[src/rtl/load_store_unit_if.sv]
// Bundle of pipeline-side and data-memory-side signals for the load/store unit.
//   slave  : the load/store unit view (takes ALU/pipeline inputs and memory
//            responses; drives stall, load result and the memory request).
//   master : the environment view (pipeline + data memory), the mirror image.
// Memory handshake: MemReq_o is raised with stable MemWe_o/MemAddr_o/MemWData_o/
// MemBe_o and held until the cycle in which MemAck_i is sampled high; that
// cycle completes the transfer (MemRData_i valid alongside MemAck_i for loads).
interface load_store_unit_if #(
  parameter int DATA_WIDTH = 32
);
  logic [DATA_WIDTH-1:0] ALUResult_i;
  logic [DATA_WIDTH-1:0] WriteData_i;
  logic                  MemRead_i;
  logic                  MemWrite_i;
  logic [2:0]            Funct3_i;
  logic                  Stall_o;
  logic [DATA_WIDTH-1:0] ReadData_o;
  logic                  ReadValid_o;
  logic                  AccessErr_o;
  logic                  MemReq_o;
  logic                  MemWe_o;
  logic [DATA_WIDTH-1:0] MemAddr_o;
  logic [DATA_WIDTH-1:0] MemWData_o;
  logic [3:0]            MemBe_o;
  logic [DATA_WIDTH-1:0] MemRData_i;
  logic                  MemAck_i;

  modport slave (
    input  ALUResult_i, WriteData_i, MemRead_i, MemWrite_i, Funct3_i,
    input  MemRData_i, MemAck_i,
    output Stall_o, ReadData_o, ReadValid_o, AccessErr_o,
    output MemReq_o, MemWe_o, MemAddr_o, MemWData_o, MemBe_o
  );

  modport master (
    output ALUResult_i, WriteData_i, MemRead_i, MemWrite_i, Funct3_i,
    output MemRData_i, MemAck_i,
    input  Stall_o, ReadData_o, ReadValid_o, AccessErr_o,
    input  MemReq_o, MemWe_o, MemAddr_o, MemWData_o, MemBe_o
  );
endinterface

[src/rtl/load_store_unit.sv]
// Load/store unit: memory-access stage after the ALU.
// Ports:
//   clk_i     : clock, rising edge
//   rst_i     : asynchronous active-high reset
//   bus       : load_store_unit_if.slave (pipeline request, stall, load result,
//               error pulse, and the req/ack data-memory port)
//   dbg_state : current FSM state (0 IDLE, 1 BUSY, 2 DONE)
// A legal request in IDLE stalls the pipeline immediately, is latched, and is
// issued on the memory port from BUSY until ack or timeout. DONE lasts one
// cycle and releases the stall; ReadValid_o / AccessErr_o are registered pulses.
module load_store_unit #(
  parameter int DATA_WIDTH     = 32,
  parameter int TIMEOUT_CYCLES = 255
) (
  input  logic                 clk_i,
  input  logic                 rst_i,
  load_store_unit_if.slave     bus,
  output logic [1:0]           dbg_state
);

  typedef enum logic [1:0] {
    IDLE = 2'd0,
    BUSY = 2'd1,
    DONE = 2'd2
  } state_t;

  localparam logic [7:0] TIMEOUT_LAST = 8'(TIMEOUT_CYCLES - 1);

  state_t                state, state_next;
  logic [7:0]            cnt;
  logic [DATA_WIDTH-1:0] addr_q;
  logic [DATA_WIDTH-1:0] wdata_q;
  logic [2:0]            f3_q;
  logic                  we_q;
  logic [DATA_WIDTH-1:0] read_data_q;
  logic                  read_valid_q;
  logic                  access_err_q;

  // Request validation, evaluated on the live inputs while IDLE.
  logic req_in;
  logic illegal;
  always_comb begin
    illegal = 1'b0;
    req_in  = bus.MemRead_i | bus.MemWrite_i;
    case (bus.Funct3_i)
      3'b000, 3'b100: illegal = 1'b0;
      3'b001, 3'b101: illegal = bus.ALUResult_i[0];
      3'b010:         illegal = (bus.ALUResult_i[1:0] != 2'b00);
      default:        illegal = 1'b1;
    endcase
    // Unsigned variants only exist for loads.
    if (bus.MemWrite_i && bus.Funct3_i[2]) illegal = 1'b1;
    if (bus.MemRead_i && bus.MemWrite_i)   illegal = 1'b1;
  end

  logic accept;
  logic timeout_hit;
  assign accept      = (state == IDLE) && req_in && !illegal;
  assign timeout_hit = (state == BUSY) && !bus.MemAck_i && (cnt == TIMEOUT_LAST);

  always_ff @(posedge clk_i or posedge rst_i) begin
    if (rst_i) state <= IDLE;
    else       state <= state_next;
  end

  always_comb begin
    state_next = state;
    case (state)
      IDLE:    if (accept) state_next = BUSY;
      BUSY:    if (bus.MemAck_i || timeout_hit) state_next = DONE;
      DONE:    state_next = IDLE;
      default: state_next = IDLE;
    endcase
  end

  // Byte lane helpers derived from the latched request.
  logic [1:0]            off;
  logic [3:0]            be;
  logic [DATA_WIDTH-1:0] st_data;
  logic [7:0]            ld_byte;
  logic [15:0]           ld_half;
  logic [DATA_WIDTH-1:0] ld_data;
  always_comb begin
    off = addr_q[1:0];
    case (f3_q[1:0])
      2'b00:   be = 4'b0001 << off;
      2'b01:   be = 4'b0011 << off;
      default: be = 4'b1111;
    endcase
    case (f3_q[1:0])
      2'b00:   st_data = {4{wdata_q[7:0]}};
      2'b01:   st_data = {2{wdata_q[15:0]}};
      default: st_data = wdata_q;
    endcase
    ld_byte = bus.MemRData_i[{off, 3'b000} +: 8];
    ld_half = bus.MemRData_i[{off[1], 4'b0000} +: 16];
    case (f3_q)
      3'b000:  ld_data = {{24{ld_byte[7]}}, ld_byte};
      3'b001:  ld_data = {{16{ld_half[15]}}, ld_half};
      3'b100:  ld_data = {24'd0, ld_byte};
      3'b101:  ld_data = {16'd0, ld_half};
      default: ld_data = bus.MemRData_i;
    endcase
  end

  always_ff @(posedge clk_i or posedge rst_i) begin
    if (rst_i) begin
      cnt          <= '0;
      addr_q       <= '0;
      wdata_q      <= '0;
      f3_q         <= '0;
      we_q         <= 1'b0;
      read_data_q  <= '0;
      read_valid_q <= 1'b0;
      access_err_q <= 1'b0;
    end else begin
      read_valid_q <= 1'b0;
      access_err_q <= 1'b0;
      if (state == IDLE && req_in && illegal) access_err_q <= 1'b1;
      if (accept) begin
        cnt     <= '0;
        addr_q  <= bus.ALUResult_i;
        wdata_q <= bus.WriteData_i;
        f3_q    <= bus.Funct3_i;
        we_q    <= bus.MemWrite_i;
      end
      if (state == BUSY) begin
        if (bus.MemAck_i) begin
          if (!we_q) begin
            read_data_q  <= ld_data;
            read_valid_q <= 1'b1;
          end
        end else begin
          cnt <= cnt + 8'd1;
          if (timeout_hit) access_err_q <= 1'b1;
        end
      end
    end
  end

  logic busy;
  assign busy = (state == BUSY);

  assign bus.Stall_o     = busy || accept;
  assign bus.MemReq_o    = busy;
  assign bus.MemWe_o     = busy && we_q;
  assign bus.MemAddr_o   = busy ? {addr_q[DATA_WIDTH-1:2], 2'b00} : '0;
  assign bus.MemWData_o  = (busy && we_q) ? st_data : '0;
  assign bus.MemBe_o     = busy ? be : 4'b0000;
  assign bus.ReadData_o  = read_data_q;
  assign bus.ReadValid_o = read_valid_q;
  assign bus.AccessErr_o = access_err_q;
  assign dbg_state       = state;

endmodule
[src/flat_wrapper.sv]
// flat-port wrapper written by rule: the top's interface ports become plain ports
module load_store_unit_flat 
#(
  parameter int DATA_WIDTH     = 32,
  parameter int TIMEOUT_CYCLES = 255
)
  (clk_i, rst_i, dbg_state, bus_ALUResult_i, bus_WriteData_i, bus_MemRead_i, bus_MemWrite_i, bus_Funct3_i, bus_MemRData_i, bus_MemAck_i, bus_Stall_o, bus_ReadData_o, bus_ReadValid_o, bus_AccessErr_o, bus_MemReq_o, bus_MemWe_o, bus_MemAddr_o, bus_MemWData_o, bus_MemBe_o);
  load_store_unit_if #(.DATA_WIDTH(DATA_WIDTH)) bus_i ();
  input  logic clk_i;
  input  logic rst_i;
  output logic [1:0] dbg_state;
  input wire logic [$bits(bus_i.ALUResult_i)-1:0] bus_ALUResult_i;
  input wire logic [$bits(bus_i.WriteData_i)-1:0] bus_WriteData_i;
  input wire logic [$bits(bus_i.MemRead_i)-1:0] bus_MemRead_i;
  input wire logic [$bits(bus_i.MemWrite_i)-1:0] bus_MemWrite_i;
  input wire logic [$bits(bus_i.Funct3_i)-1:0] bus_Funct3_i;
  input wire logic [$bits(bus_i.MemRData_i)-1:0] bus_MemRData_i;
  input wire logic [$bits(bus_i.MemAck_i)-1:0] bus_MemAck_i;
  output wire logic [$bits(bus_i.Stall_o)-1:0] bus_Stall_o;
  output wire logic [$bits(bus_i.ReadData_o)-1:0] bus_ReadData_o;
  output wire logic [$bits(bus_i.ReadValid_o)-1:0] bus_ReadValid_o;
  output wire logic [$bits(bus_i.AccessErr_o)-1:0] bus_AccessErr_o;
  output wire logic [$bits(bus_i.MemReq_o)-1:0] bus_MemReq_o;
  output wire logic [$bits(bus_i.MemWe_o)-1:0] bus_MemWe_o;
  output wire logic [$bits(bus_i.MemAddr_o)-1:0] bus_MemAddr_o;
  output wire logic [$bits(bus_i.MemWData_o)-1:0] bus_MemWData_o;
  output wire logic [$bits(bus_i.MemBe_o)-1:0] bus_MemBe_o;
  assign bus_i.ALUResult_i = bus_ALUResult_i;
  assign bus_i.WriteData_i = bus_WriteData_i;
  assign bus_i.MemRead_i = bus_MemRead_i;
  assign bus_i.MemWrite_i = bus_MemWrite_i;
  assign bus_i.Funct3_i = bus_Funct3_i;
  assign bus_i.MemRData_i = bus_MemRData_i;
  assign bus_i.MemAck_i = bus_MemAck_i;
  assign bus_Stall_o = bus_i.Stall_o;
  assign bus_ReadData_o = bus_i.ReadData_o;
  assign bus_ReadValid_o = bus_i.ReadValid_o;
  assign bus_AccessErr_o = bus_i.AccessErr_o;
  assign bus_MemReq_o = bus_i.MemReq_o;
  assign bus_MemWe_o = bus_i.MemWe_o;
  assign bus_MemAddr_o = bus_i.MemAddr_o;
  assign bus_MemWData_o = bus_i.MemWData_o;
  assign bus_MemBe_o = bus_i.MemBe_o;
  load_store_unit #(.DATA_WIDTH(DATA_WIDTH), .TIMEOUT_CYCLES(TIMEOUT_CYCLES)) u_core (.clk_i(clk_i), .rst_i(rst_i), .bus(bus_i), .dbg_state(dbg_state));
endmodule
[config.mk]
export PLATFORM = asap7
export DESIGN_NAME = load_store_unit_flat
export DESIGN_NICKNAME = d
export VERILOG_FILES = /design/src/rtl/load_store_unit_if.sv /design/src/rtl/load_store_unit.sv /design/src/flat_wrapper.sv
export SDC_FILE = /design/constraint.sdc
export NUM_CORES = 1
export LEC_CHECK = 0
export BUFFER_PORTS_ARGS = -buffer_cell BUFx2_ASAP7_75t_R
export CAP_MARGIN = 20
export CORE_MARGIN = 0.75
export CORE_UTILIZATION = 58
export CORNER = TC
export DETAILED_ROUTE_END_ITERATION = 6
export PLACE_DENSITY = 0.95
export SETUP_SLACK_MARGIN = 5.0
export SYNTH_ARGS = -nofsm -noshare
export SYNTH_HDL_FRONTEND = slang
export SYNTH_SLANG_ARGS = --single-unit
[constraint.sdc]
# times in ps, capacitances in fF
create_clock -name clk_i -period 850 [get_ports clk_i]
set_input_delay 127.5 -clock clk_i [delete_from_list [all_inputs] [get_ports clk_i]]
set_output_delay 127.5 -clock clk_i [all_outputs]
set_load 2 [all_outputs]
[asap7_excerpts/config.mk]
# Excerpt of asap7/config.mk
# A value set with ?= is a default, which the design's own settings replace.
export DONT_USE_CELLS          = *x1p*_ASAP7* *xp*_ASAP7*
export DONT_USE_CELLS          += SDF* ICG*
export IO_PLACER_H             ?= M4
export IO_PLACER_V             ?= M5
export MIN_ROUTING_LAYER       ?= M2
export MIN_CLK_ROUTING_LAYER   ?= M4
export MAX_ROUTING_LAYER       ?= M7
[asap7_excerpts/tech.lef]
# Excerpt of asap7/lef/asap7_tech_1x_201209.lef
LAYER M2
  TYPE ROUTING ;
  DIRECTION HORIZONTAL ;
  WIDTH 0.018 ;
  PITCH 0.045 0.036 ;
END M2
LAYER M3
  TYPE ROUTING ;
  DIRECTION VERTICAL ;
  PITCH 0.036 ;
  WIDTH 0.018 ;
END M3
LAYER M4
  TYPE ROUTING ;
  DIRECTION HORIZONTAL ;
  PITCH 0.048 ;
  WIDTH 0.024 ;
END M4
LAYER M5
  TYPE ROUTING ;
  DIRECTION VERTICAL ;
  PITCH 0.048 ;
  WIDTH 0.024 ;
END M5
LAYER M6
  TYPE ROUTING ;
  DIRECTION HORIZONTAL ;
  PITCH 0.064 ;
  WIDTH 0.032 ;
END M6
LAYER M7
  TYPE ROUTING ;
  DIRECTION VERTICAL ;
  PITCH 0.064 ;
  WIDTH 0.032 ;
  TYPE ROUTING ;
  DIRECTION VERTICAL ;
END M7
# Excerpt of asap7/lef/asap7sc7p5t_28_R_1x_220121a.lef
SITE asap7sc7p5t
  CLASS CORE ;
  SIZE 0.054 BY 0.270 ;
END asap7sc7p5t
[asap7_excerpts/setRC.tcl]
# Excerpt of asap7/setRC.tcl
# Resistance in kohm and capacitance in fF, per um of wire. Final timing uses extracted values instead.
set_layer_rc -layer M2 -resistance 4.62311E-02 -capacitance 1.84542E-01
set_layer_rc -layer M3 -resistance 3.63251E-02 -capacitance 1.53955E-01
set_layer_rc -layer M4 -resistance 2.03083E-02 -capacitance 1.89434E-01
set_layer_rc -layer M5 -resistance 1.93005E-02 -capacitance 1.71593E-01
set_layer_rc -layer M6 -resistance 1.18619E-02 -capacitance 1.76146E-01
set_layer_rc -layer M7 -resistance 1.25311E-02 -capacitance 1.47030E-01
set_wire_rc -signal -resistance 3.23151E-02 -capacitance 1.73323E-01
set_wire_rc -clock -resistance 5.13971E-02 -capacitance 1.44549E-01
[asap7_excerpts/cells.lib]
/* Excerpt of the cell library that the flow read, with its values unchanged. Cells: for some kinds
   of gate, the type with the most total area after synthesis of run 1. Some cells of the worst
   setup path after synthesis of run 1 are included. Delay tables are given for some arcs of that
   path. The other tables are samples, cut to their first index points. All files have the units and
   conditions of the first. Other cells, attributes and tables are omitted. */
/* asap7/lib/NLDM/asap7sc7p5t_AO_RVT_TT_nldm_211120.lib.gz */
library (asap7sc7p5t_AO_RVT_TT_nldm_211120) {
  delay_model : table_lookup;
  capacitive_load_unit (1,ff);
  leakage_power_unit : "1pW";
  time_unit : "1ps";
  voltage_unit : "1V";
  nom_temperature : 25;
  nom_voltage : 0.7;
  operating_conditions (PVT_0P7V_25C) {
    process : 1;
    temperature : 25;
    voltage : 0.7;
  }
  lu_table_template (delay_template_7x7_x1) {
    variable_1 : input_net_transition;
    variable_2 : total_output_net_capacitance;
  }
  cell (AO21x1_ASAP7_75t_R) {
    area : 0.08748;
    pin (Y) {
      direction : output;
      function : "(A1 * A2) + (B)";
      timing () {
        related_pin : "A2";
        timing_sense : positive_unate;
        timing_type : combinational;
        cell_rise (delay_template_7x7_x1) {
          index_1 ("5, 10, 20, 40, 80, 160, 320");
          index_2 ("0.72, 1.44, 2.88, 5.76, 11.52, 23.04, 46.08");
          values ( \
            "16.8038, 20.1051, 26.1078, 37.6107, 60.3662, 105.754, 196.461", \
            "18.3292, 21.6238, 27.6304, 39.1432, 61.905, 107.305, 198.041", \
            "21.2231, 24.5057, 30.5382, 42.0399, 64.8235, 110.225, 200.943", \
            "25.2341, 28.6033, 34.7902, 46.37, 69.168, 114.581, 205.303", \
            "30.7877, 34.2057, 40.339, 51.9906, 75.0325, 120.461, 211.18", \
            "38.0617, 41.5957, 47.7751, 59.34, 82.2048, 127.989, 218.891", \
            "47.2921, 51.3045, 57.6855, 69.2553, 92.0466, 137.555, 229.176" \
          );
        }
      }
    }
    pin (A1) {
      direction : input;
      capacitance : 0.556025;
    }
    pin (A2) {
      direction : input;
      capacitance : 0.57002;
    }
    pin (B) {
      direction : input;
      capacitance : 0.570737;
    }
  }
}
/* asap7/lib/NLDM/asap7sc7p5t_INVBUF_RVT_TT_nldm_220122.lib.gz */
library (asap7sc7p5t_INVBUF_RVT_TT_nldm_211120) {
  lu_table_template (delay_template_7x7_x1) {
    variable_1 : input_net_transition;
    variable_2 : total_output_net_capacitance;
  }
  cell (BUFx2_ASAP7_75t_R) {
    area : 0.0729;
    leakage_power () {
      value : 136.426;
    }
    pin (Y) {
      direction : output;
      function : "A";
      timing () {
        related_pin : "A";
        timing_sense : positive_unate;
        timing_type : combinational;
        cell_rise (delay_template_7x7_x1) {
          index_1 ("5, 10, 20, 40, 80, 160, 320");
          index_2 ("1.44, 2.88, 5.76, 11.52, 23.04, 46.08, 92.16");
          values ( \
            "17.1391, 20.4947, 26.5415, 38.1179, 60.9729, 106.576, 197.685", \
            "18.9382, 22.2233, 28.3809, 39.8884, 62.7182, 108.327, 199.436", \
            "22.2077, 25.515, 31.5351, 43.0399, 65.9169, 111.526, 202.637", \
            "27.6291, 31.04, 37.1229, 48.6769, 71.4952, 117.088, 208.215", \
            "34.9755, 38.488, 44.615, 56.2311, 79.1033, 124.755, 215.846", \
            "44.65, 48.4698, 54.6971, 66.3408, 89.2373, 135.164, 226.117", \
            "56.8816, 61.3067, 67.9985, 79.7046, 102.412, 148.057, 239.265" \
          );
        }
      }
    }
    pin (A) {
      direction : input;
      capacitance : 0.534279;
    }
  }
}
/* asap7/lib/NLDM/asap7sc7p5t_OA_RVT_TT_nldm_211120.lib.gz */
library (asap7sc7p5t_OA_RVT_TT_nldm_211120) {
  cell (OA21x2_ASAP7_75t_R) {
    area : 0.10206;
    leakage_power () {
      value : 177.822;
    }
    pin (Y) {
      direction : output;
      function : "(A1 * B) + (A2 * B)";
    }
    pin (A1) {
      direction : input;
      capacitance : 0.554684;
    }
    pin (A2) {
      direction : input;
      capacitance : 0.584891;
    }
    pin (B) {
      direction : input;
      capacitance : 0.572654;
    }
  }
}
/* asap7/lib/NLDM/asap7sc7p5t_SEQ_RVT_TT_nldm_220123.lib */
library (asap7sc7p5t_SEQ_RVT_TT_nldm_220123) {
  power_lut_template (passive_power_template_7x1) {
    variable_1 : input_transition_time;
  }
  cell (DFFASRHQNx1_ASAP7_75t_R) {
    area : 0.37908;
    leakage_power () {
      value : 288.555;
    }
    pin (QN) {
      direction : output;
      function : "IQN";
    }
    pin (CLK) {
      direction : input;
      capacitance : 0.462899;
      internal_power () {
        when : "(!D * !RESETN * !SETN * !QN)";
        rise_power (passive_power_template_7x1) {
          index_1 ("5, 10, 20");
          values ( \
            "0.267014, 0.264108, 0.259228" \
          );
        }
      }
    }
    pin (D) {
      direction : input;
      capacitance : 0.561679;
    }
    pin (RESETN) {
      direction : input;
      capacitance : 0.73979;
    }
    pin (SETN) {
      direction : input;
      capacitance : 1.07945;
    }
    ff (IQN,IQNN) {
      clear : "!SETN";
      clocked_on : "CLK";
      next_state : "!D";
      preset : "!RESETN";
    }
  }
}
/* asap7/lib/NLDM/asap7sc7p5t_SIMPLE_RVT_TT_nldm_211120.lib.gz */
library (asap7sc7p5t_SIMPLE_RVT_TT_nldm_211120) {
  lu_table_template (delay_template_7x7_x1) {
    variable_1 : input_net_transition;
    variable_2 : total_output_net_capacitance;
  }
  cell (AND2x2_ASAP7_75t_R) {
    area : 0.08748;
    leakage_power () {
      value : 149.786;
    }
    pin (Y) {
      direction : output;
      function : "(A * B)";
    }
    pin (A) {
      direction : input;
      capacitance : 0.483326;
    }
    pin (B) {
      direction : input;
      capacitance : 0.526322;
    }
  }
  cell (NAND2x1_ASAP7_75t_R) {
    area : 0.08748;
    leakage_power () {
      value : 91.2355;
    }
    pin (Y) {
      direction : output;
      function : "(!A) + (!B)";
    }
    pin (A) {
      direction : input;
      capacitance : 0.990183;
    }
    pin (B) {
      direction : input;
      capacitance : 0.990331;
    }
  }
  cell (OR3x1_ASAP7_75t_R) {
    area : 0.08748;
    pin (Y) {
      direction : output;
      function : "(A) + (B) + (C)";
      timing () {
        related_pin : "C";
        timing_sense : positive_unate;
        timing_type : combinational;
        cell_fall (delay_template_7x7_x1) {
          index_1 ("5, 10, 20, 40, 80, 160, 320");
          index_2 ("0.72, 1.44, 2.88, 5.76, 11.52, 23.04, 46.08");
          values ( \
            "27.9606, 31.5357, 37.4773, 47.77, 66.8839, 104.335, 178.991", \
            "29.074, 32.6708, 38.621, 48.8835, 68.0187, 105.477, 180.134", \
            "31.1625, 34.7543, 40.6799, 50.9759, 70.111, 107.56, 182.219", \
            "34.8504, 38.4776, 44.4442, 54.7112, 73.8859, 111.315, 185.969", \
            "40.131, 43.9123, 50.0861, 60.5315, 79.814, 117.305, 191.944", \
            "47.9471, 51.9898, 58.5046, 69.3361, 88.8213, 126.511, 201.259", \
            "60.1479, 64.6324, 71.6151, 82.9485, 102.859, 140.383, 215.225" \
          );
        }
      }
    }
    pin (A) {
      direction : input;
      capacitance : 0.591509;
    }
    pin (B) {
      direction : input;
      capacitance : 0.553062;
    }
    pin (C) {
      direction : input;
      capacitance : 0.553348;
    }
  }
}
# Cells and area after synthesis of run 1, for the excerpt's cell types
synth_cell_usage:
  columns: ["cell_type", "count", "area_um2"]
  rows:
  - ["DFFASRHQNx1", 112, 42.457]
  - ["OA21x2", 83, 8.471]
  - ["NAND2x1", 84, 7.348]
  - ["AND2x2", 48, 4.199]
  - ["BUFx2", 41, 2.989]
  - ["AO21x1", 31, 2.712]
  - ["OR3x1", 28, 2.449]
  - ["other types (23)", 217, 20.222]
  - ["all cells", 644, 90.848]

# Slew, load and delay along the worst setup path after synthesis of run 1
# Ideal clock, no wire load.
synth_path_start:
  path_type: "input to output"
  port_arrival_ps: 127.5
synth_arcs:
  columns: ["cell_type", "arc", "edges", "input_transition_ps", "fanout", "load_cap_fF", "arc_delay_ps", "out_arrival_ps"]
  rows:
  - ["OR3x1", "C -> Y", "fall -> fall", 0.0, 1, 0.91, 27.8, 155.3]
  - ["AOI211x1", "A2 -> Y", "fall -> rise", 13.3, 7, 4.37, 36.6, 191.8]
  - ["BUFx2", "A -> Y", "rise -> rise", 64.2, 10, 5.91, 42.0, 233.8]
  - ["AO21x1", "A2 -> Y", "rise -> rise", 30.7, 1, 2.00, 29.1, 262.9]
synth_capture:
  arrival_ps: 262.9
  required_ps: 722.5
  path_slack_ps: 459.6

==> key figures, run 1 <==
Run status
  • Status: completed

Cells and area
  • Area delta synth->final: 23.43%
  • Design area: 112.1 µm²
  • ANT cells: 0
  • Non-filler cells, final: 1028
  • FILL cells: 801
  • Final nets: 1035
  • Share of cells above drive strength 1: 43.59%

Clock tree
  • CTS buffer count: 9
  • Setup Fix Bufs, Post-CTS: 0
  • H-Tree Depth: 3
  • Later-pin clock latency in the skew report: 68 ps
  • Hold_buf cts: 0
  • Max Root-Sink Buffers: 2
  • CTS tree: done
  • Clk slew on worst S/H paths: 32 ps
  • Post-CTS resize count: 0
  • Root buffer cell: BUFx4
  • CTS sink count: 112

Critical path
  • Worst R2R Start: u_core.dbg_state[0]
  • Critical path class: reg -> out
  • CP required: 723 ps
  • R2R setup slack: 344 ps
  • Crit. Startpoint: u_core.f3_q[1]
  • CP max FO: 57
  • Arrival @ worst endpoint: 448 ps
  • Reg2reg end: u_core.bus.ReadData_o[22]
  • Crit path to: bus_MemWData_o[29]
  • CP startpoint kind: flop
  • R2R cell count: 7
  • Critical path capture point type: output pin

STA
  • Period utilisation layout: 67.69%
  • Worst-Margin Slew: 252.6 ps
  • Achievable Freq: 1738 MHz
  • Tmin final: 575.4 ps
  • Final Slew Violations: 0
  • Slew headroom: 21.06%
  • Setup TNS: 0 ps
  • Final setup fails: 0
  • Final hold violations: 0
  • Final Skew: 4.834 ps
  • Worst Slack Setup Final: 274.6 ps
  • Unrepaired setup endpoints after global routing: no

GRT
  • Total gr overflow: 0
  • Total global-route track usage: 12.95%
  • First-pass GRT wire length: 3229 µm
  • Vias in the first global route: 6590
  • Largest net degree at the start of global routing: 69

Run
  • MaxCap Viol Count: 0

Yosys
  • Post-synthesis compound-gate area fraction: 22.79%
  • Syn Inst Count: 644
  • Adder and majority gate portion of the synthesized area: 0%
  • Post-synthesis area per instance: 0.1411 µm²
  • Async SR Flop Fraction: 100.0%
  • Largest family of logic cells by synthesized area: simple AND/OR/NAND/NOR gates
  • Main synth FF type: DFFASRHQNx1
  • Number of distinct library cells after synthesis: 30
  • Mapped Area: 90.85 µm²
  • Ys Warns: 1
  • Commonest cells post-synth: DFFASRHQNx1 (112), NAND2x1 (84), OA21x2 (83)
  • XOR/XNOR share of the synthesized area: 0.5296%
  • Synth top area share: 46.73%
  • Register area share after synthesis: 46.73%
  • Top cells by area, synth: DFFASRHQNx1 (47%), OA21x2 (9.3%), NAND2x1 (8.1%), AND2x2 (4.6%), OA211x2 (3.7%)
  • Synth area leader: DFFASRHQNx1
  • Most instantiated library cell after synthesis: DFFASRHQNx1
  • FF+latch count, synth: 112
  • Simple-Gate Fraction of Synth Area: 22.87%

Die
  • Die Wd: 14.02 µm
  • IO Count: 211
  • Die Footprint: 196.4 µm²
  • CORE AREA: 154.9 µm²
  • DIE HEIGHT: 14.02 µm
  • Row cnt: 46
  • Initial core utilization: 58.64%

Drt
  • Detailed Route WL: 2071 µm
  • DR iter-0 viols: 256
  • DR WL/cell: 2.015 µm
  • First drt pass iteration count: 4
  • Routed Antenna Nets: 0
  • Via count: 7143
  • Remaining DRCs: 0
  • Vias per inst: 6.948

Pwr
  • Maximum vdd ir drop: 0.001680 V
  • PD cells: 5803 mW/mm²
  • Leak pwr: 0.07916 µW

Placed design
  • Dpl cell area: 110.2 µm²
  • Post-Place Cells: 1012
  • # port buffers: 208
  • GPL Wtd Cong: 0.6010
  • Placed wire-length estimate: 1543 µm
  • DP Worst Slack: 364.0 ps

Hold path
  • Worst Min Path Start: u_core.bus.ReadData_o[6]
  • Type of the tightest min-delay check: reg -> reg
[metrics by stage]
stage | hold WS [ps] | total power (µW) | utilization, %
after floorplan | 54.76 | 495.2 | -
after global placement | 56.60 | 559.3 | 71.14
after detailed placement | 56.84 | 563.9 | 71.14
after CTS | 54.93 | 650.3 | 72.38
after global routing | 56.95 | 671.6 | 72.38
final | 55.14 | 650.7 | 72.38
[report_power, final]
part	total [µW]	switching (µW)	internal [µW]
clock	90.0	53.2	36.8
sequential	271	47.2	223
combinational	290	140	150
[cells by family (layout without fill, tap and decap cells)]
logic type	Yosys count	count (layout)
flops	112	112
compound gates	187	187
other cells	2	114
buf+inv	106	286
xor+xnor	3	3
simple gates	234	234
[cell type report]
type                    instances  area, µm²  share of cell area (%)
flip-flops and latches        112      42.46                   37.86
multi-input cells             424      41.96                   37.42
repair buffers                212      15.51                   13.83
tie cells                     114      4.986                   4.447
well taps                      92      2.683                   2.392
inverters                      58      2.610                   2.327
clock buffers                  12      1.531                   1.365
clock inverters                 4     0.3937                  0.3511
[layout by cell type (no fill, tap or decap), types with 4 or more instances in the layout]
cell         count
AO22x1           7
INVx1           54
OA211x2         29
AO21x1          31
OR2x2            9
AND3x1          23
TIEHIx1        112
AOI211x1        10
BUFx3            4
AOI22x1         10
OR3x1           28
AOI21x1         12
NOR2x1          33
AND2x2          48
DFFASRHQNx1    112
NAND2x1         84
OA21x2          83
BUFx2          208
BUFx4            9
[sequential cells by signal, indices dropped and copies added (netlist names)]
register / count
u_core.bus.ReadValid_o: 1
u_core.bus.ReadData_o: 32
u_core.addr_q: 32
u_core.we_q: 1
u_core.cnt: 8
u_core.wdata_q: 32
u_core.dbg_state: 2
u_core.f3_q: 3
u_core.bus.AccessErr_o: 1
[critical path: stages (launching register included)]
cell,delay [ps]
DFFASRHQNx1,120
INVx2,142
AOI211x1,63
BUFx2,38
[how the worst min path moves through the flow]
stage / cells after the start / to / slack (ps)
6_report: 1 / u_core.bus.ReadData_o[6] / 55
5_1_grt: 1 / u_core.bus.ReadData_o[7] / 57
4_1_cts: 1 / u_core.bus.ReadData_o[6] / 55
3_5_place_dp: 1 / u_core.bus.ReadData_o[6] / 57
3_3_place_gp: 1 / u_core.bus.ReadData_o[6] / 57
2_1_floorplan: 1 / u_core.bus.ReadData_o[6] / 55
[layer usage]
metal / part of all wire, % / track usage [%] / wire, µm / vias up
M1: - / - / - / 2599
M2: 32 / 29.77 / 660 / 3723
M3: 47 / 24.90 / 968 / 696
M4: 16 / 4.370 / 329 / 125
M5: 5.5 / 5.060 / 113 / 0
M6: 0 / 0 / 0 / 0
M7: 0 / 0 / 0 / -
Note: power is estimated with default switching activity, not from simulation.
==> inputs of run 2 (changes only) <==
Settings changed: CORE_UTILIZATION 58 to 53, PLACE_DENSITY 0.95 to 0.89.
Clock period 850 ps to 598 ps, I/O delays scaled along.
==> run 2 against run 1 <==
Net effect:
- register-to-register slack worse by 140 ps
- cell area rose by 0.14%
- global-route usage fell by 1.3 points
- flip-flop and latch count unchanged
- die area increased by 8.4%
- clock skew decreased by 0.27 ps
- wire length down 1.4%
- critical path type unchanged
- worst setup slack got worse by 170 ps
- first-iteration DRC count fell by 45%
- largest power group unchanged
==> key figures, run 2 (synthesis gave the netlist of run 1 again) <==
STA
  • Final hold violations: 0 (unchanged)
  • Final Slew Violations: 0 (unchanged)
  • Tmin final: 490.2 ps
  • Setup TNS: 0 ps (unchanged)
  • Period utilisation layout: 81.97%
  • Worst-Margin Slew: 182.8 ps (-69.77 ps)
  • Unrepaired setup endpoints after global routing: no
  • Slew headroom: 42.86% (+22 points)
  • Final setup fails: 0 (unchanged)
  • Final Skew: 4.564 ps (-0.2701 ps)
  • Achievable Freq: 2040 MHz

Hold path
  • Type of the tightest min-delay check: in -> reg

Placed design
  • GPL Wtd Cong: 0.5946 (-1.1%)
  • Placed wire-length estimate: 1538 µm (-0.36%)
  • # port buffers: 208 (unchanged)

Clock tree
  • Hold_buf cts: 0 (unchanged)
  • Later-pin clock latency in the skew report: 68 ps (about the same)
  • CTS tree: done
  • Max Root-Sink Buffers: 2 (unchanged)
  • Setup Fix Bufs, Post-CTS: 0 (unchanged)
  • CTS buffer count: 9 (unchanged)
  • Clk slew on worst S/H paths: 34 ps (+2 ps)
  • Root buffer cell: BUFx4
  • H-Tree Depth: 3 (unchanged)
  • Post-CTS resize count: 0 (unchanged)
  • CTS sink count: 112 (unchanged)

Cells and area
  • Share of cells above drive strength 1: 43.77% (+0.18 points)
  • Multi-input gate area: 41.96 µm² (unchanged)
  • Reg area: 42.46 µm² (unchanged)
  • Area delta synth->final: 23.61%
  • Final core occ: 66.31% (-6.1 points)
  • Most common cell after layout, fill and taps aside: BUFx2
  • FILL cells: 932 (+16%)
  • ANT cells: 0 (unchanged)
  • Most frequent cells in the layout: BUFx2 (209), DFFASRHQNx1 (112), TIEHIx1 (112)
  • Final nets: 1038 (+0.29%)

Run status
  • Status: completed

Drt
  • DR iter-0 viols: 141 (-45%)
  • Via count: 7038 (-1.5%)
  • WL M4: 316 µm (-4.0%)
  • DR WL/cell: 1.974 µm (-2.0%)
  • Vias per inst: 6.800 (-2.1%)
  • Detailed Route WL: 2043 µm (-1.4%)
  • Remaining DRCs: 0 (unchanged)
  • M3 wire length: 917 µm (-5.3%)
  • Routed Antenna Nets: 0 (unchanged)
  • First drt pass iteration count: 4 (unchanged)
  • Wl on M2: 696 µm (+5.5%)

Die
  • IO Count: 211 (unchanged)
  • CORE AREA: 169.4 µm² (+9.3%)
  • Die Wd: 14.59 µm (+4.1%)
  • Die Footprint: 212.9 µm² (+8.4%)
  • Initial core utilization: 53.64% (-5.0 points)
  • Row cnt: 48 (+4.3%)
  • DIE HEIGHT: 14.59 µm (+4.1%)

GRT
  • Vias in the first global route: 6331 (-3.9%)
  • First-pass GRT wire length: 3149 µm (-2.5%)
  • Total gr overflow: 0 (unchanged)
  • Total global-route track usage: 11.63% (-1.3 points)
  • Largest net degree at the start of global routing: 83 (+20%)

Pwr
  • Maximum vdd ir drop: 0.002683 V (+60%)
  • Leak pwr: 0.07928 µW (+0.16%)
  • PD cells: 8064 mW/mm² (+39%)

Critical path
  • CP required: 508 ps (-214 ps)
  • Arrival @ worst endpoint: 400 ps (-47 ps)
  • Critical path capture point type: output pin
  • CP max FO: 25 (-56%)
  • Critical path class: reg -> out
  • CP startpoint kind: flop

Run
  • MaxCap Viol Count: 0 (unchanged)
## run 2: worst paths after layout
path	start	end	slack, ps	cells after the start
worst min register to register	u_core.bus.ReadData_o[6]	u_core.bus.ReadData_o[6]	56	1
worst max register to register	u_core.addr_q[1]	u_core.bus.ReadData_o[23]	206	5
max in group asynchronous	rst_i	u_core.wdata_q[31]	420	3
worst max-delay path	u_core.dbg_state[1]	bus_MemWData_o[13]	108	5
min in group asynchronous	rst_i	u_core.bus.ReadValid_o	55	2
worst min-delay path	bus_ALUResult_i[5]	u_core.addr_q[5]	36	2
## run 2: layout make-up
type	instances	share of cell area (%)
sequential	112	37.81
tie	114	4.440
inverter	58	2.324
timing repair buffer	215	14.20
multi-input combinational	424	37.37
clock inverter	6	0.4804
tap	96	2.493
clock buffer	10	0.8829
## run 2: metrics by stage
step / total power [µW] / instances / setup slack (ps) / hold WS (ps) / instance area (µm²)
3_3_place_gp: 794.9 / 1019 / 197.1 / 56.79 / 110.8
6_report: 905.5 / 1035 / 107.8 / 36.05 / 112.3
2_1_floorplan: 703.9 / 756 / 209.0 / 54.76 / 95.75
5_1_grt: 936.5 / 1035 / 93.55 / 31.13 / 112.3
4_1_cts: 906.1 / 1035 / 112.1 / 34.91 / 112.3
3_5_place_dp: 801.4 / 1019 / 191.4 / 56.87 / 110.8
## run 2: power breakdown
part | internal [µW] | total, µW | switching, µW | leakage [µW]
registers | 317 | 384 | 66.3 | 0.0203
clock network | 34.3 | 110 | 75.5 | 0.00178
logic | 214 | 412 | 198 | 0.0572
## run 2: layer usage
metal  vias up  part of all wire, %  track usage, %
M1        2605                    -               -
M2        3757                   34           27.22
M3         557                   45           20.97
M4         119                   15           4.900
M5           0                  5.5           4.840
M6           0                    0               0
M7           -                    0               0
## run 2: worst max-delay path, stage by stage, from the launching register on
cell	delay (ps)
DFFASRHQNx1	77
INVx1	27
OR3x1	56
INVx1	77
OA211x2	67
BUFx2	24
==> inputs of run 3 (changes only) <==
Clock period 598 ps to 495 ps, I/O delays scaled along.
==> run 3 against run 2 <==
Net effect:
- clock power grew 32%
- clock-buffer cell count increased by 2
- wire length fell by 0.93%
- utilization increased by 0.21 points
- global-route usage is essentially flat
- cell area up 0.31%
- critical path depth fell by 1
- die area unchanged
- final cell count about the same
- critical endpoint is now bus_MemWData_o[31]
==> key figures, run 3 (synthesis gave the netlist of run 1 again) <==
Cells and area
  • FILL cells: 905 (-2.9%)
  • Design area: 112.6 µm² (+0.31%)
  • Area delta synth->final: 23.99%
  • Share of cells above drive strength 1: 43.83% (+0.060 points)
  • Final nets: 1040 (+0.19%)
  • Most frequent cells in the layout: BUFx2 (208), DFFASRHQNx1 (112), TIEHIx1 (112)
  • ANT cells: 0 (unchanged)
  • Most common cell after layout, fill and taps aside: BUFx2

GRT
  • Largest net degree at the start of global routing: 99 (+19%)
  • First-pass GRT wire length: 3182 µm (+1.0%)
  • Total gr overflow: 0 (unchanged)
  • Total global-route track usage: 11.68% (+0.049 points)
  • Vias in the first global route: 6462 (+2.1%)

Drt
  • WL M4: 305 µm (-3.5%)
  • Detailed Route WL: 2024 µm (-0.93%)
  • Vias per inst: 6.727 (-1.1%)
  • Routed Antenna Nets: 0 (unchanged)
  • M3 wire length: 951 µm (+3.7%)
  • DR WL/cell: 1.954 µm (-1.0%)
  • First drt pass iteration count: 4 (unchanged)
  • Remaining DRCs: 0 (unchanged)
  • DR iter-0 viols: 251 (+78%)
  • Via count: 6969 (-0.98%)
  • Wl on M2: 669 µm (-3.9%)

Die
  • Die Footprint: 212.9 µm² (unchanged)
  • Die Wd: 14.59 µm (unchanged)
  • Initial core utilization: 53.64% (unchanged)
  • Row cnt: 48 (unchanged)
  • IO Count: 211 (unchanged)
  • DIE HEIGHT: 14.59 µm (unchanged)
  • CORE AREA: 169.4 µm² (unchanged)

Clock tree
  • Later-pin clock latency in the skew report: 67 ps (about the same)
  • Root buffer cell: BUFx4
  • Setup Fix Bufs, Post-CTS: 0 (unchanged)
  • H-Tree Depth: 3 (unchanged)
  • Max Root-Sink Buffers: 2 (unchanged)
  • Hold_buf cts: 0 (unchanged)
  • CTS tree: done
  • Post-CTS resize count: 0 (unchanged)
  • CTS buffer count: 9 (unchanged)
  • CTS sink count: 112 (unchanged)
  • Clk slew on worst S/H paths: 33 ps (about the same)

Critical path
  • CP startpoint kind: flop
  • CP max FO: 17 (-32%)
  • Reg2reg end: u_core.bus.ReadData_o[1]
  • R2R setup slack: 123 ps (-83 ps)
  • Critical path capture point type: output pin
  • R2R cell count: 5 (unchanged)
  • Worst R2R Start: u_core.f3_q[1]
  • Arrival @ worst endpoint: 371 ps (-30 ps)
  • CP required: 421 ps (-88 ps)
  • Critical path class: reg -> out

STA
  • Achievable Freq: 2247 MHz
  • Unrepaired setup endpoints after global routing: no
  • Worst-Margin Slew: 258.0 ps (+75.17 ps)
  • Period utilisation layout: 89.92%
  • Final setup fails: 0 (unchanged)
  • Slew headroom: 19.37% (-23 points)
  • Final hold violations: 0 (unchanged)
  • Setup TNS: 0 ps (unchanged)
  • Final Slew Violations: 0 (unchanged)
  • Final Skew: 4.945 ps (+0.3808 ps)
  • Tmin final: 445.1 ps

Run
  • MaxCap Viol Count: 0 (unchanged)

Placed design
  • Placed wire-length estimate: 1535 µm (-0.16%)
  • Dpl cell area: 110.9 µm² (+0.11%)
  • # port buffers: 208 (unchanged)
  • GPL Wtd Cong: 0.5756 (-3.2%)

Hold path
  • Hold path depth: 2 (unchanged)
  • Worst Min Path Start: bus_ALUResult_i[11]
  • Hold path endpoint: u_core.addr_q[11]
  • Type of the tightest min-delay check: in -> reg

Pwr
  • PD cells: 9826 mW/mm² (+22%)
  • Maximum vdd ir drop: 0.003388 V (+26%)
  • Leak pwr: 0.07982 µW (+0.68%)

Run status
  • Status: completed
run 3: layer usage:
layer	track usage [%]	up-vias	share of wire (%)
M7	0	-	0
M6	0	0	0.049
M5	4.115	2	4.7
M4	5.351	120	15
M3	22.83	560	47
M2	25.44	3679	33
M1	-	2608	-
run 3: metrics by stage:
step	setup WS, ps	total power (µW)	hold WS (ps)	instances	util, %
after global routing	35.93	1146	17.27	1036	66.51
after global placement	139.1	961.9	57.09	1021	65.47
after CTS	53.47	1109	20.90	1036	66.51
after floorplan	121.5	850.3	54.76	756	-
final	49.88	1107	22.01	1036	66.51
after detailed placement	133.9	968.9	57.23	1021	65.47
run 3: critical path, stage by stage, from the launching register on:
cell and delay (ps):
DFFASRHQNx1 118, INVx1 79, OA211x2 57, AOI211x1 18, BUFx2 29
run 3: how the worst max path moves through the flow:
stage	start	end	slack, ps
after CTS	u_core.f3_q[0]	bus_MemWData_o[31]	53
after floorplan	rst_i	u_core.addr_q[0]	121
after global placement	u_core.f3_q[1]	u_core.bus.ReadData_o[1]	139
after global routing	u_core.f3_q[0]	bus_MemWData_o[31]	36
after detailed placement	u_core.f3_q[1]	u_core.bus.ReadData_o[1]	134
final	u_core.f3_q[0]	bus_MemWData_o[31]	50
run 3: cell type report:
class	instances	area, µm²	area share, %
sequential	112	42.46	37.69
clock inverter	3	0.2916	0.2589
multi-input combinational	424	41.96	37.25
clock buffer	12	1.473	1.307
tie	114	4.986	4.427
tap	96	2.799	2.485
inverter	58	2.610	2.317
timing repair buffer	217	16.07	14.26
run 3: where the power goes:
group	total (µW)	switching, µW	internal, µW
sequential	460	76.1	384
combinational	502	243	259
clock	145	86.8	58.6
